<file path="src/rtl/serial_lsb_comparator_if.sv">
// Bit-serial comparator bus: operand bit pairs and control in, status and result out.
// master drives the operand stream, slave is the comparator.
interface serial_lsb_comparator_if;
  logic start;
  logic bit_valid;
  logic a_bit;
  logic b_bit;
  logic busy;
  logic done;
  logic eq;
  logic gt;
  logic lt;

  modport master (
    output start, bit_valid, a_bit, b_bit,
    input  busy, done, eq, gt, lt
  );

  modport slave (
    input  start, bit_valid, a_bit, b_bit,
    output busy, done, eq, gt, lt
  );
endinterface

</file>
<file path="src/rtl/serial_lsb_comparator.sv">
// LSB-first bit-serial magnitude comparator: one compare slice reused over WIDTH beats;
// a later (more significant) differing bit overrides any earlier verdict.
module serial_lsb_comparator #(
  parameter int WIDTH = 8
) (
  input  logic                   clk,
  input  logic                   rst,
  serial_lsb_comparator_if.slave bus
);

  localparam int CW = $clog2(WIDTH + 1);
  localparam logic [CW-1:0] LAST_IDX = CW'(WIDTH - 1);

  typedef enum logic [1:0] {
    IDLE = 2'd0,
    RUN  = 2'd1,
    DONE = 2'd2
  } state_t;

  state_t        state_reg, state_next;
  logic [CW-1:0] cnt_reg, cnt_next;
  logic          eq_reg, eq_next;
  logic          gt_reg, gt_next;
  logic          lt_reg, lt_next;
  logic          busy_reg, busy_next;
  logic          done_reg, done_next;

  always_ff @(posedge clk) begin
    if (rst) begin
      state_reg <= IDLE;
      cnt_reg   <= '0;
      eq_reg    <= 1'b0;
      gt_reg    <= 1'b0;
      lt_reg    <= 1'b0;
      busy_reg  <= 1'b0;
      done_reg  <= 1'b0;
    end else begin
      state_reg <= state_next;
      cnt_reg   <= cnt_next;
      eq_reg    <= eq_next;
      gt_reg    <= gt_next;
      lt_reg    <= lt_next;
      busy_reg  <= busy_next;
      done_reg  <= done_next;
    end
  end

  always_comb begin
    state_next = state_reg;
    cnt_next   = cnt_reg;
    eq_next    = eq_reg;
    gt_next    = gt_reg;
    lt_next    = lt_reg;

    case (state_reg)
      IDLE, DONE: begin
        // Results stay visible in IDLE until the next start clears them.
        if (bus.start) begin
          state_next = RUN;
          cnt_next   = '0;
          eq_next    = 1'b1;
          gt_next    = 1'b0;
          lt_next    = 1'b0;
        end else begin
          state_next = IDLE;
        end
      end
      RUN: begin
        if (bus.bit_valid) begin
          cnt_next = cnt_reg + CW'(1);
          if (bus.a_bit != bus.b_bit) begin
            eq_next = 1'b0;
            gt_next = bus.b_bit;
            lt_next = bus.a_bit;
          end
          if (cnt_reg == LAST_IDX) begin
            state_next = DONE;
          end
        end
      end
      default: state_next = IDLE;
    endcase

    busy_next = (state_next == RUN);
    done_next = (state_next == DONE);
  end

  assign bus.busy = busy_reg;
  assign bus.done = done_reg;
  assign bus.eq   = eq_reg;
  assign bus.gt   = gt_reg;
  assign bus.lt   = lt_reg;

endmodule

</file>
<file path="src/flat_wrapper.sv">
// flat-port wrapper written by rule: the top's interface ports become plain ports
module serial_lsb_comparator_flat 
#(
  parameter int WIDTH = 8
)
  (clk, rst, bus_start, bus_bit_valid, bus_a_bit, bus_b_bit, bus_busy, bus_done, bus_eq, bus_gt, bus_lt);
  serial_lsb_comparator_if bus_i ();
  input  logic clk;
  input  logic rst;
  input wire logic [$bits(bus_i.start)-1:0] bus_start;
  input wire logic [$bits(bus_i.bit_valid)-1:0] bus_bit_valid;
  input wire logic [$bits(bus_i.a_bit)-1:0] bus_a_bit;
  input wire logic [$bits(bus_i.b_bit)-1:0] bus_b_bit;
  output wire logic [$bits(bus_i.busy)-1:0] bus_busy;
  output wire logic [$bits(bus_i.done)-1:0] bus_done;
  output wire logic [$bits(bus_i.eq)-1:0] bus_eq;
  output wire logic [$bits(bus_i.gt)-1:0] bus_gt;
  output wire logic [$bits(bus_i.lt)-1:0] bus_lt;
  assign bus_i.start = bus_start;
  assign bus_i.bit_valid = bus_bit_valid;
  assign bus_i.a_bit = bus_a_bit;
  assign bus_i.b_bit = bus_b_bit;
  assign bus_busy = bus_i.busy;
  assign bus_done = bus_i.done;
  assign bus_eq = bus_i.eq;
  assign bus_gt = bus_i.gt;
  assign bus_lt = bus_i.lt;
  serial_lsb_comparator #(.WIDTH(WIDTH)) u_core (.clk(clk), .rst(rst), .bus(bus_i));
endmodule
</file>
<file path="config.mk">
export PLATFORM = ihp-sg13g2
export DESIGN_NAME = serial_lsb_comparator_flat
export DESIGN_NICKNAME = d
export VERILOG_FILES = /design/src/rtl/serial_lsb_comparator_if.sv /design/src/rtl/serial_lsb_comparator.sv /design/src/flat_wrapper.sv
export SDC_FILE = /design/constraint.sdc
export NUM_CORES = 1
export LEC_CHECK = 0
export BUFFER_PORTS_ARGS = -buffer_cell sg13g2_buf_2
export CORE_AREA = 20 20 83 86
export CTS_CLUSTER_DIAMETER = 30
export DETAILED_ROUTE_END_ITERATION = 10
export DIE_AREA = 0 0 103 106
export GPL_TIMING_DRIVEN = 0
export PLACE_DENSITY_LB_ADDON = 0.15
export SLEW_MARGIN = 5
export SYNTH_ARGS = -nofsm -noshare
export SYNTH_HDL_FRONTEND = slang
export SYNTH_SLANG_ARGS = --single-unit
</file>
<file path="constraint.sdc">
create_clock -name clk -period 2.15 [get_ports clk]
set_input_delay 0.215 -clock clk [delete_from_list [all_inputs] [get_ports clk]]
set_output_delay 0.215 -clock clk [all_outputs]
set_load 0.01 [all_outputs]
</file>
* Word-level counts from Yosys, hierarchy flattened
Index checks and enable logic that the tools add are counted.
** Word-level totals
- Bits in registers :: 11
** Operators by class
- Add/subtract/negate cells :: 1
- Eq/ne operators :: 9
- Muxes and demuxes :: 18
- Reductions and logical operators :: 5
** Operators with widths (count)
- $mux W1 :: 9
- $mux W4 :: 2
- $pmux W4 S2 :: 1
- $pmux W1 S2 :: 3
- $add A4 B1 Y4 const B :: 1
- $eq A2 B1 Y1 const B :: 2
- $eq A2 B2 Y1 const B :: 2
- $eq A4 B3 Y1 const B :: 1
- $mux W2 :: 2
- $ne A2 B2 Y1 const B :: 2
- $pmux W2 S2 :: 1
- $reduce_and A4 Y1 :: 1
- $reduce_and A3 Y1 :: 1
- $logic_not A2 Y1 :: 1
- $ne A2 B1 Y1 const B :: 1
- $reduce_bool A2 Y1 :: 1
- $reduce_or A2 Y1 :: 1
- $ne A1 B1 Y1 :: 1

* Depth between registers and ports, before layout
Gate-level depths: netlist of the first run.
- Word-level depth :: 5
- Mapped depth :: 4

* Worst setup path before layout of the first run
OpenSTA, ideal clock, no wires.
- Path type :: flip-flop to flip-flop
- From :: reg u_core.bus.done (netlist name)
- To :: reg u_core.cnt_reg[3]
- Arrival time :: 0.686 ns
- Data required time :: 2.027 ns
- Slack :: 1.341 ns
- Stages on the path, launching flop included :: 5
- Buffers on the path :: 0
- Period minus slack after synthesis :: 0.809 ns
- Cells stage by stage :: dfrbpq_1 -> nand3b_1 -> and2_1 -> a221oi_1 -> nor2_1
** RTL lines
- end signal, assigned :: RTL line serial_lsb_comparator.sv:39 : cnt_reg <= cnt_next;
- end, declared :: RTL line serial_lsb_comparator.sv:21 : logic [CW-1:0] cnt_reg, cnt_next;

==> results of run 1 <==
-- kinds of logic after synthesis --
kind of cell	count (synthesis)	synth area share, %
simple gates	24	25.3
compound gates	11	13.4
flops	9	53.4
mux	2	4.40
xor+xnor	1	1.76
buf+inv	1	0.879
other cells	1	0.879
-- metrics by stage --
step	instances	hold slack (ns)	util (%)
after floorplan	57	0.311	-
after global placement	66	0.309	25.6
after detailed placement	67	0.303	25.8
after CTS	71	0.198	26.6
after global routing	71	0.199	26.6
final	71	0.203	26.6
-- where the power goes --
group / switching [mW] / total (mW) / internal [mW]
Clock: 0.0390 / 0.0683 / 0.0292
Combinational: 0.0140 / 0.0240 / 0.00994
Sequential: 0.00231 / 0.233 / 0.231
-- area by class of cell --
type                    instances  area (um2)  share of cell area (%)
flip-flops and latches          9         441                    43.9
plain buffers                   1        7.26                   0.722
repair buffers                 10        88.9                    8.84
tie cells                       9        65.3                    6.50
clock buffers                   3        27.2                    2.71
clock inverters                 1        5.44                   0.542
multi-input cells              38         370                    36.8
-- synth_stat cells (2+ instances only) --
library cell,number
dfrbpq_1,9
nor2_1,6
a21oi_1,5
nand2_1,4
and2_1,3
nand3_1,3
o21ai_1,3
mux2_1,2
nor2b_1,2
-- layer usage --
metal	vias up	global-route usage [%]
Metal5	-	0
Metal4	0	0
Metal3	2	3.09
Metal2	148	5.75
Metal1	212	-
-- how the worst max path moves through the flow --
stage / start / to / slack [ns] / depth (start not counted)
floorplan: u_core.bus.done / u_core.cnt_reg[3] / 1.34 / 4
global placement: bus_bit_valid / u_core.cnt_reg[3] / 1.15 / 5
global route: u_core.bus.done / u_core.cnt_reg[3] / 1.18 / 4
detailed placement: bus_bit_valid / u_core.cnt_reg[3] / 1.17 / 5
CTS: u_core.bus.done / u_core.cnt_reg[3] / 1.25 / 4
finish: u_core.bus.done / u_core.cnt_reg[3] / 1.27 / 4
==> results.json, run 1 <==
{
  "dpl-instance-area_um2": 973,
  "cp.arrival_ns": 0.93,
  "cp-end-kind": "flop",
  "drtIter0Drc": 19,
  "path_cells": "nand3b_1 > and2_1 > a221oi_1 > nor2_1",
  "clock-sinks": 9,
  "coreArea_um2": 3770,
  "num_vias": 362,
  "finalNetCount": 78,
  "cpMaxStageDelayCell": "dfrbpq_1",
  "reg2regPathDepth": 4,
  "path_class": "flop to flop",
  "pin_count": 11,
  "yosys.area.top_type_share_pct": 53.4,
  "remaining_drc_errors": 0,
  "antenna_found_initial": 0,
  "dieArea_um2": 10900,
  "num-fill-cells": 274,
  "die_y_um": 106,
  "grt_pass1_vias": 382,
  "clock_latency_ns": 0.16,
  "cts_tree": "built",
  "area_growth_pct": 21.8,
  "final_cell_mix": "12 x buf_2, 9 x dfrbpq_1, 9 x tiehi",
  "post_cts_resized": 0,
  "ctsRootBufferMaster": "buf_2",
  "power_mw": 0.325,
  "tightest_slew_ns": 0.189,
  "synthTopCellsByArea": "dfrbpq_1 53%, a21oi_1 5.5%, nor2_1 5.3%",
  "required_ns": 2.20,
  "hold_path_class": "primary input to flop",
  "final_common_cell": "buf_2",
  "grt_usage_pct": 2.11,
  "gp_congestion": 0.470,
  "drv_cap": 0,
  "p_leak_nw": 172,
  "cp.buffers_inverters": 0,
  "min_from": "rst",
  "grt_pass1_wl_um": 2340,
  "drtPass1Iterations": 4,
  "ys.flop_type": "dfrbpq_1",
  "topRoutingLayerUsed": "Metal4",
  "drive_gt1_share_pct": 18.3,
  "postRouteAntennaNets": 0,
  "cts_setup_buffers": 0,
  "rrSetupSlack_ns": 1.27,
  "worstReg2RegStart": "u_core.bus.done",
  "synth-seq-cells": 9,
  "syn_area_um2": 826,
  "metal4_length_um": 13,
  "wl_metal2_um": 851,
  "skew_ns": 0.00533,
  "maxSlewHeadroom_pct": 92.5,
  "cts_made_buffers": 3,
  "irDropWorstVdd_v": 0.00112,
  "r2r_end": "u_core.cnt_reg[3]",
  "path_delay_family": "simple AND/OR/NAND/NOR gates",
  "setup_viol": 0,
  "drv_fanout": 0,
  "wl_per_cell_um": 20.8,
  "die_x_um": 103,
  "fmaxAchievable_ghz": 1.13,
  "avgSynthCellArea_um2": 16.8,
  "stdcell_area_um2": 1010,
  "clockBufferDepth": 2,
  "startpoint_type": "flop",
  "place_hpwl_um": 1140,
  "status": "completed",
  "fin_setup_tns_ns": 0,
  "grt_max_degree": 9,
  "synth_top_cell_by_area": "dfrbpq_1",
  "fin_ws_ns": 1.27,
  "synth_warnings": 1,
  "wl_um": 1480,
  "fin_crit_ns": 0.884,
  "critPathMaxFanout": 5,
  "pre_cts_ws_ns": 1.17,
  "rsz0062_at_grt": "false",
  "dr_wl_metal3_um": 611,
  "final.period_utilization_pct": 41.1,
  "cts_hold_buf": 0,
  "synth-seq-area-share_pct": 53.4,
  "timing.final.max_slew_violations": 0,
  "min_to": "u_core.cnt_reg[1]",
  "power.density_nw_per_um2": 324,
  "row_count": 16,
  "htreeDepth": 1,
  "min_delay_path_depth": 2,
  "start_util_pct": 21.9,
  "slowest_delay_ns": 0.21,
  "largest_reg_flops": 4,
  "avgViaCountPerCell": 5.10,
  "antennaDiodeCount": 0,
  "tap-cell-count": 0,
  "syn_inst": 49,
  "yosys.cell_types.count": 21,
  "cts.clk_slew.worst_paths_ns": 0.06,
  "io_buffers": 9,
  "finalHoldViolCount": 0,
  "grt-ovfl-total": 0
}
Power figures use the tool's default switching activity.
==> run 2: changes to the inputs <==
==> constraint.sdc (replaced) <==
create_clock -name clk -period 0.8 [get_ports clk]
set_input_delay 0.08 -clock clk [delete_from_list [all_inputs] [get_ports clk]]
set_output_delay 0.08 -clock clk [all_outputs]
set_load 0.01 [all_outputs]
==> results.json, run 2 (same netlist as run 1, synthesis figures left out) <==
{
  "required_ns": 0.84,
  "p_leak_nw": 167,
  "gr-usage-metal3_pct": 2.73,
  "final_common_cell": "buf_2",
  "drv_cap": 0,
  "area_growth_pct": 34.3,
  "final.period_utilization_pct": 101,
  "finalHoldViolCount": 0,
  "fin_crit_ns": 0.811,
  "critPathMaxFanout": 4,
  "dpl-instance-area_um2": 974,
  "tightest_slew_ns": 0.163,
  "cpMaxStageDelayCell": "dfrbpq_2",
  "drtIter0Drc": 14,
  "clockBufferDepth": 2,
  "path_cells": "nand3b_1 > buf_2 > buf_1 > o21ai_1 > a21oi_1",
  "grt-ovfl-total": 0,
  "grt_max_degree": 9,
  "status": "finished, violations left",
  "skew_ns": 0.00112,
  "fin_hold_ws_ns": 0.0554,
  "postRouteAntennaNets": 0,
  "cts_tree": "built",
  "dieArea_um2": 10900,
  "final_util_pct": 29.4,
  "drtPass1Iterations": 4,
  "gp_congestion": 0.474,
  "wl_per_cell_um": 18.8,
  "place_hpwl_um": 1160,
  "cp.buffers_inverters": 2,
  "clock_latency_ns": 0.16,
  "fin_setup_tns_ns": -0.0133,
  "setup_viol": 2,
  "timing.final.max_slew_violations": 0,
  "tap-cell-count": 0,
  "fmaxAchievable_ghz": 1.23,
  "maxSlewHeadroom_pct": 93.5,
  "final_cell_mix": "14 x buf_2, 11 x buf_1, 9 x tiehi",
  "row_count": 16,
  "fin_ws_ns": -0.0113,
  "antenna_found_initial": 0,
  "drive_gt1_share_pct": 26.8,
  "wl_um": 1540,
  "avgViaCountPerCell": 4.72,
  "grtUsagemetal4_pct": 0,
  "violations": "negative setup slack",
  "cp.arrival_ns": 0.85,
  "pre_cts_ws_ns": -0.0841,
  "start_util_pct": 21.9,
  "slowest_delay_ns": 0.20,
  "use_metal2_pct": 6.21,
  "irDropWorstVdd_v": 0.00296,
  "cts.clk_slew.worst_paths_ns": 0.06,
  "htreeDepth": 1,
  "pin_count": 11,
  "coreArea_um2": 3770,
  "path_delay_family": "flip-flops",
  "num-fill-cells": 274,
  "top_usage_layer": "Metal2",
  "grt_pass1_wl_um": 2390,
  "stdcell_area_um2": 1110,
  "cp-end-kind": "flop",
  "startpoint_type": "flop",
  "largest_reg_flops": 4,
  "path_class": "flop to flop",
  "cts_hold_buf": 0,
  "rsz0062_at_grt": "true",
  "finalNetCount": 89,
  "ctsRootBufferMaster": "buf_2",
  "grt_usage_pct": 2.10,
  "antennaDiodeCount": 0,
  "die_x_um": 103,
  "power.density_nw_per_um2": 802,
  "io_buffers": 9,
  "drv_fanout": 0,
  "grt_pass1_vias": 401,
  "clock-sinks": 9,
  "num_vias": 387,
  "die_y_um": 106,
  "cts_made_buffers": 3,
  "remaining_drc_errors": 0,
  "hold_path_class": "primary input to flop"
}
## run 2: cell types whose count changed in the layout (fill, tap and decap cells not counted), sizes merged
cell  previous run  this run
buf             14        25
## run 2: per-stage QoR
step | instances | total power [mW]
3_5_place_dp | 67 | 0.703
2_1_floorplan | 57 | 0.674
4_1_cts | 80 | 0.901
6_report | 82 | 0.889
5_1_grt | 82 | 0.937
3_3_place_gp | 66 | 0.703
## run 2: timing repair
| item | in CTS | in global routing |
|---|---|---|
| setup buffers | 10 | 2 |
| gates resized for setup | 4 | 3 |
| endpoints found under the setup margin | 7 | 8 |
| pin swaps | 8 | 4 |
## run 2: final timing paths
| check | from | to | slack [ns] | depth (start not counted) |
|---|---|---|---|---|
| worst max-delay path | u_core.bus.done | u_core.bus.eq | -0.01 | 5 |
| worst max register to register | u_core.bus.done | u_core.bus.eq | -0.01 | 5 |
| worst min register to register | u_core.bus.eq | u_core.bus.eq | 0.32 | 2 |
| worst min-delay path | rst | u_core.cnt_reg[0] | 0.06 | 2 |
## run 2: layout make-up
cell class / count / area, um2 / area share [%]
multi-input combinational: 38 / 385 / 34.7
buffer: 1 / 7.26 / 0.655
sequential: 9 / 446 / 40.3
clock buffer: 3 / 27.2 / 2.45
clock inverter: 1 / 5.44 / 0.491
tie: 9 / 65.3 / 5.89
timing repair buffer: 21 / 172 / 15.5
## run 2: report_power, final
| part | switching, mW | internal, mW | total [mW] |
|---|---|---|---|
| Clock | 0.0979 | 0.0782 | 0.176 |
| Sequential | 0.00647 | 0.623 | 0.629 |
| Combinational | 0.0431 | 0.0404 | 0.0836 |
## run 2: routing by layer
metal | vias to the layer above | routed length [um] | part of all wire [%]
Metal2 | 150 | 968 | 63
Metal4 | 0 | 3 | 0.19
Metal3 | 2 | 571 | 37
Metal5 | - | 0 | 0
Metal1 | 235 | - | -
==> run 3: changes to the inputs <==
--- a/config.mk
+++ b/config.mk
@@ -10,7 +10,7 @@
 export CTS_CLUSTER_DIAMETER = 30
 export DETAILED_ROUTE_END_ITERATION = 10
 export DIE_AREA = 0 0 103 106
-export GPL_TIMING_DRIVEN = 0
+export GPL_TIMING_DRIVEN = 1
 export PLACE_DENSITY_LB_ADDON = 0.15
 export SLEW_MARGIN = 5
 export SYNTH_ARGS = -nofsm -noshare
==> results.json, run 3 (same netlist as run 1, synthesis figures left out) <==
{
  "status": "finished, violations left",
  "violations": "negative setup slack",
  "slowest_delay_ns": 0.20,
  "cts_made_buffers": 3,
  "reg2regPathDepth": 5,
  "maxSlewHeadroom_pct": 94.9,
  "drv_cap": 0,
  "pre_cts_ws_ns": -0.0567,
  "path_cells": "buf_1 > nor2b_2 > nand3_1 > a21o_1 > a21oi_1",
  "fin_crit_ns": 0.804,
  "hold_path_class": "primary input to flop",
  "worstReg2RegStart": "u_core.bus.done",
  "area_growth_pct": 41.3,
  "place_hpwl_um": 1290,
  "skew_ns": 0.00175,
  "setup_viol": 2,
  "drtIter0Drc": 37,
  "num-fill-cells": 280,
  "setup.worst_path.start": "u_core.bus.done",
  "path_delay_family": "simple AND/OR/NAND/NOR gates",
  "final_cell_mix": "18 x buf_2, 14 x buf_1, 9 x tiehi",
  "fin_hold_ws_ns": 0.0789,
  "grt-ovfl-total": 0,
  "crit_end": "u_core.bus.gt",
  "fin_ws_ns": -0.00438,
  "drive_gt1_share_pct": 27.0,
  "io_buffers": 10,
  "die_x_um": 103,
  "startpoint_type": "flop",
  "finalHoldViolCount": 0,
  "required_ns": 0.84,
  "timing.final.max_slew_violations": 0,
  "grt_max_degree": 7,
  "grt_usage_pct": 2.18,
  "largest_reg_flops": 4,
  "r2r_end": "u_core.bus.gt",
  "path_class": "flop to flop",
  "cp_num_cells": 5,
  "wl_per_cell_um": 18.8,
  "avgViaCountPerCell": 4.98,
  "wl_um": 1670,
  "cpMaxStageDelayCell": "dfrbpq_2",
  "postRouteAntennaNets": 0,
  "num_vias": 443,
  "tap-cell-count": 0,
  "clock-sinks": 9,
  "cts.clk_slew.worst_paths_ns": 0.06,
  "clock_latency_ns": 0.16,
  "rrSetupSlack_ns": -0.004,
  "power.density_nw_per_um2": 777,
  "drv_fanout": 0,
  "irDropWorstVdd_v": 0.00311,
  "cts_tree": "built",
  "antennaDiodeCount": 0,
  "cp.buffers_inverters": 1,
  "rsz0062_at_grt": "true",
  "cp.arrival_ns": 0.85,
  "htreeDepth": 1,
  "gp_congestion": 0.474,
  "die_y_um": 106,
  "finalNetCount": 96,
  "grt_pass1_wl_um": 2480,
  "row_count": 16,
  "cp-end-kind": "flop",
  "dieArea_um2": 10900,
  "fmaxAchievable_ghz": 1.24,
  "p_leak_nw": 162,
  "grt_pass1_vias": 421,
  "ctsRootBufferMaster": "buf_2",
  "remaining_drc_errors": 0,
  "drtPass1Iterations": 4,
  "start_util_pct": 21.9,
  "tightest_slew_ns": 0.128,
  "clockBufferDepth": 2,
  "coreArea_um2": 3770,
  "final.period_utilization_pct": 101,
  "final_common_cell": "buf_2",
  "antenna_found_initial": 0,
  "pin_count": 11,
  "critPathMaxFanout": 4
}
## run 3: cell types whose count changed in the layout (fill, tap and decap cells not counted), sizes merged
cell	change
buf	+7
## run 3: stage by stage
step	util [%]	setup TNS (ns)	instance area (um2)	instances	power [mW]
5_1_grt	30.9	-0.422	1170	89	0.940
4_1_cts	29.8	-0.00000677	1120	85	0.909
3_3_place_gp	28.0	-0.267	1060	78	0.719
3_5_place_dp	28.0	-0.0965	1060	78	0.717
2_1_floorplan	-	0	885	57	0.674
6_report	30.9	-0.00534	1170	89	0.906
## run 3: what timing repair did
action / in CTS / in global routing
gates resized for setup: 4 / 5
pin swaps: 2 / 10
setup buffers: 3 / 4
endpoints found under the setup margin: 7 / 7
hold buffers: 0 / 0
## run 3: final cells by class
type	count	area, um2	share of cell area [%]
clock inverters	1	5.44	0.467
repair buffers	29	238	20.4
clock buffers	3	27.2	2.33
flip-flops and latches	9	445	38.1
multi-input cells	38	386	33.1
tie cells	9	65.3	5.60
## run 3: how the worst min path moves through the flow
stage / cells after the start / slack [ns] / startpoint / end
after floorplan: 2 / 0.20 / bus_a_bit / u_core.bus.lt
final: 2 / 0.08 / rst / u_core.bus.gt
after CTS: 2 / 0.08 / rst / u_core.state_reg[0]
after global placement: 2 / 0.26 / rst / u_core.bus.done
after detailed placement: 2 / 0.25 / rst / u_core.bus.done
after global routing: 2 / 0.08 / rst / u_core.state_reg[0]
## run 3: per-layer routing
metal   track usage, %  routed length (um)  up-vias
Metal5               0                   0        -
Metal4               0                  71        0
Metal3            3.06                 663       11
Metal2            6.11                 936      185
Metal1               -                   -      247
## run 3: power breakdown
part	total (mW)	switching (mW)	internal (mW)
Combinational	0.0944	0.0476	0.0469
Clock	0.185	0.106	0.0786
Sequential	0.627	0.00532	0.621
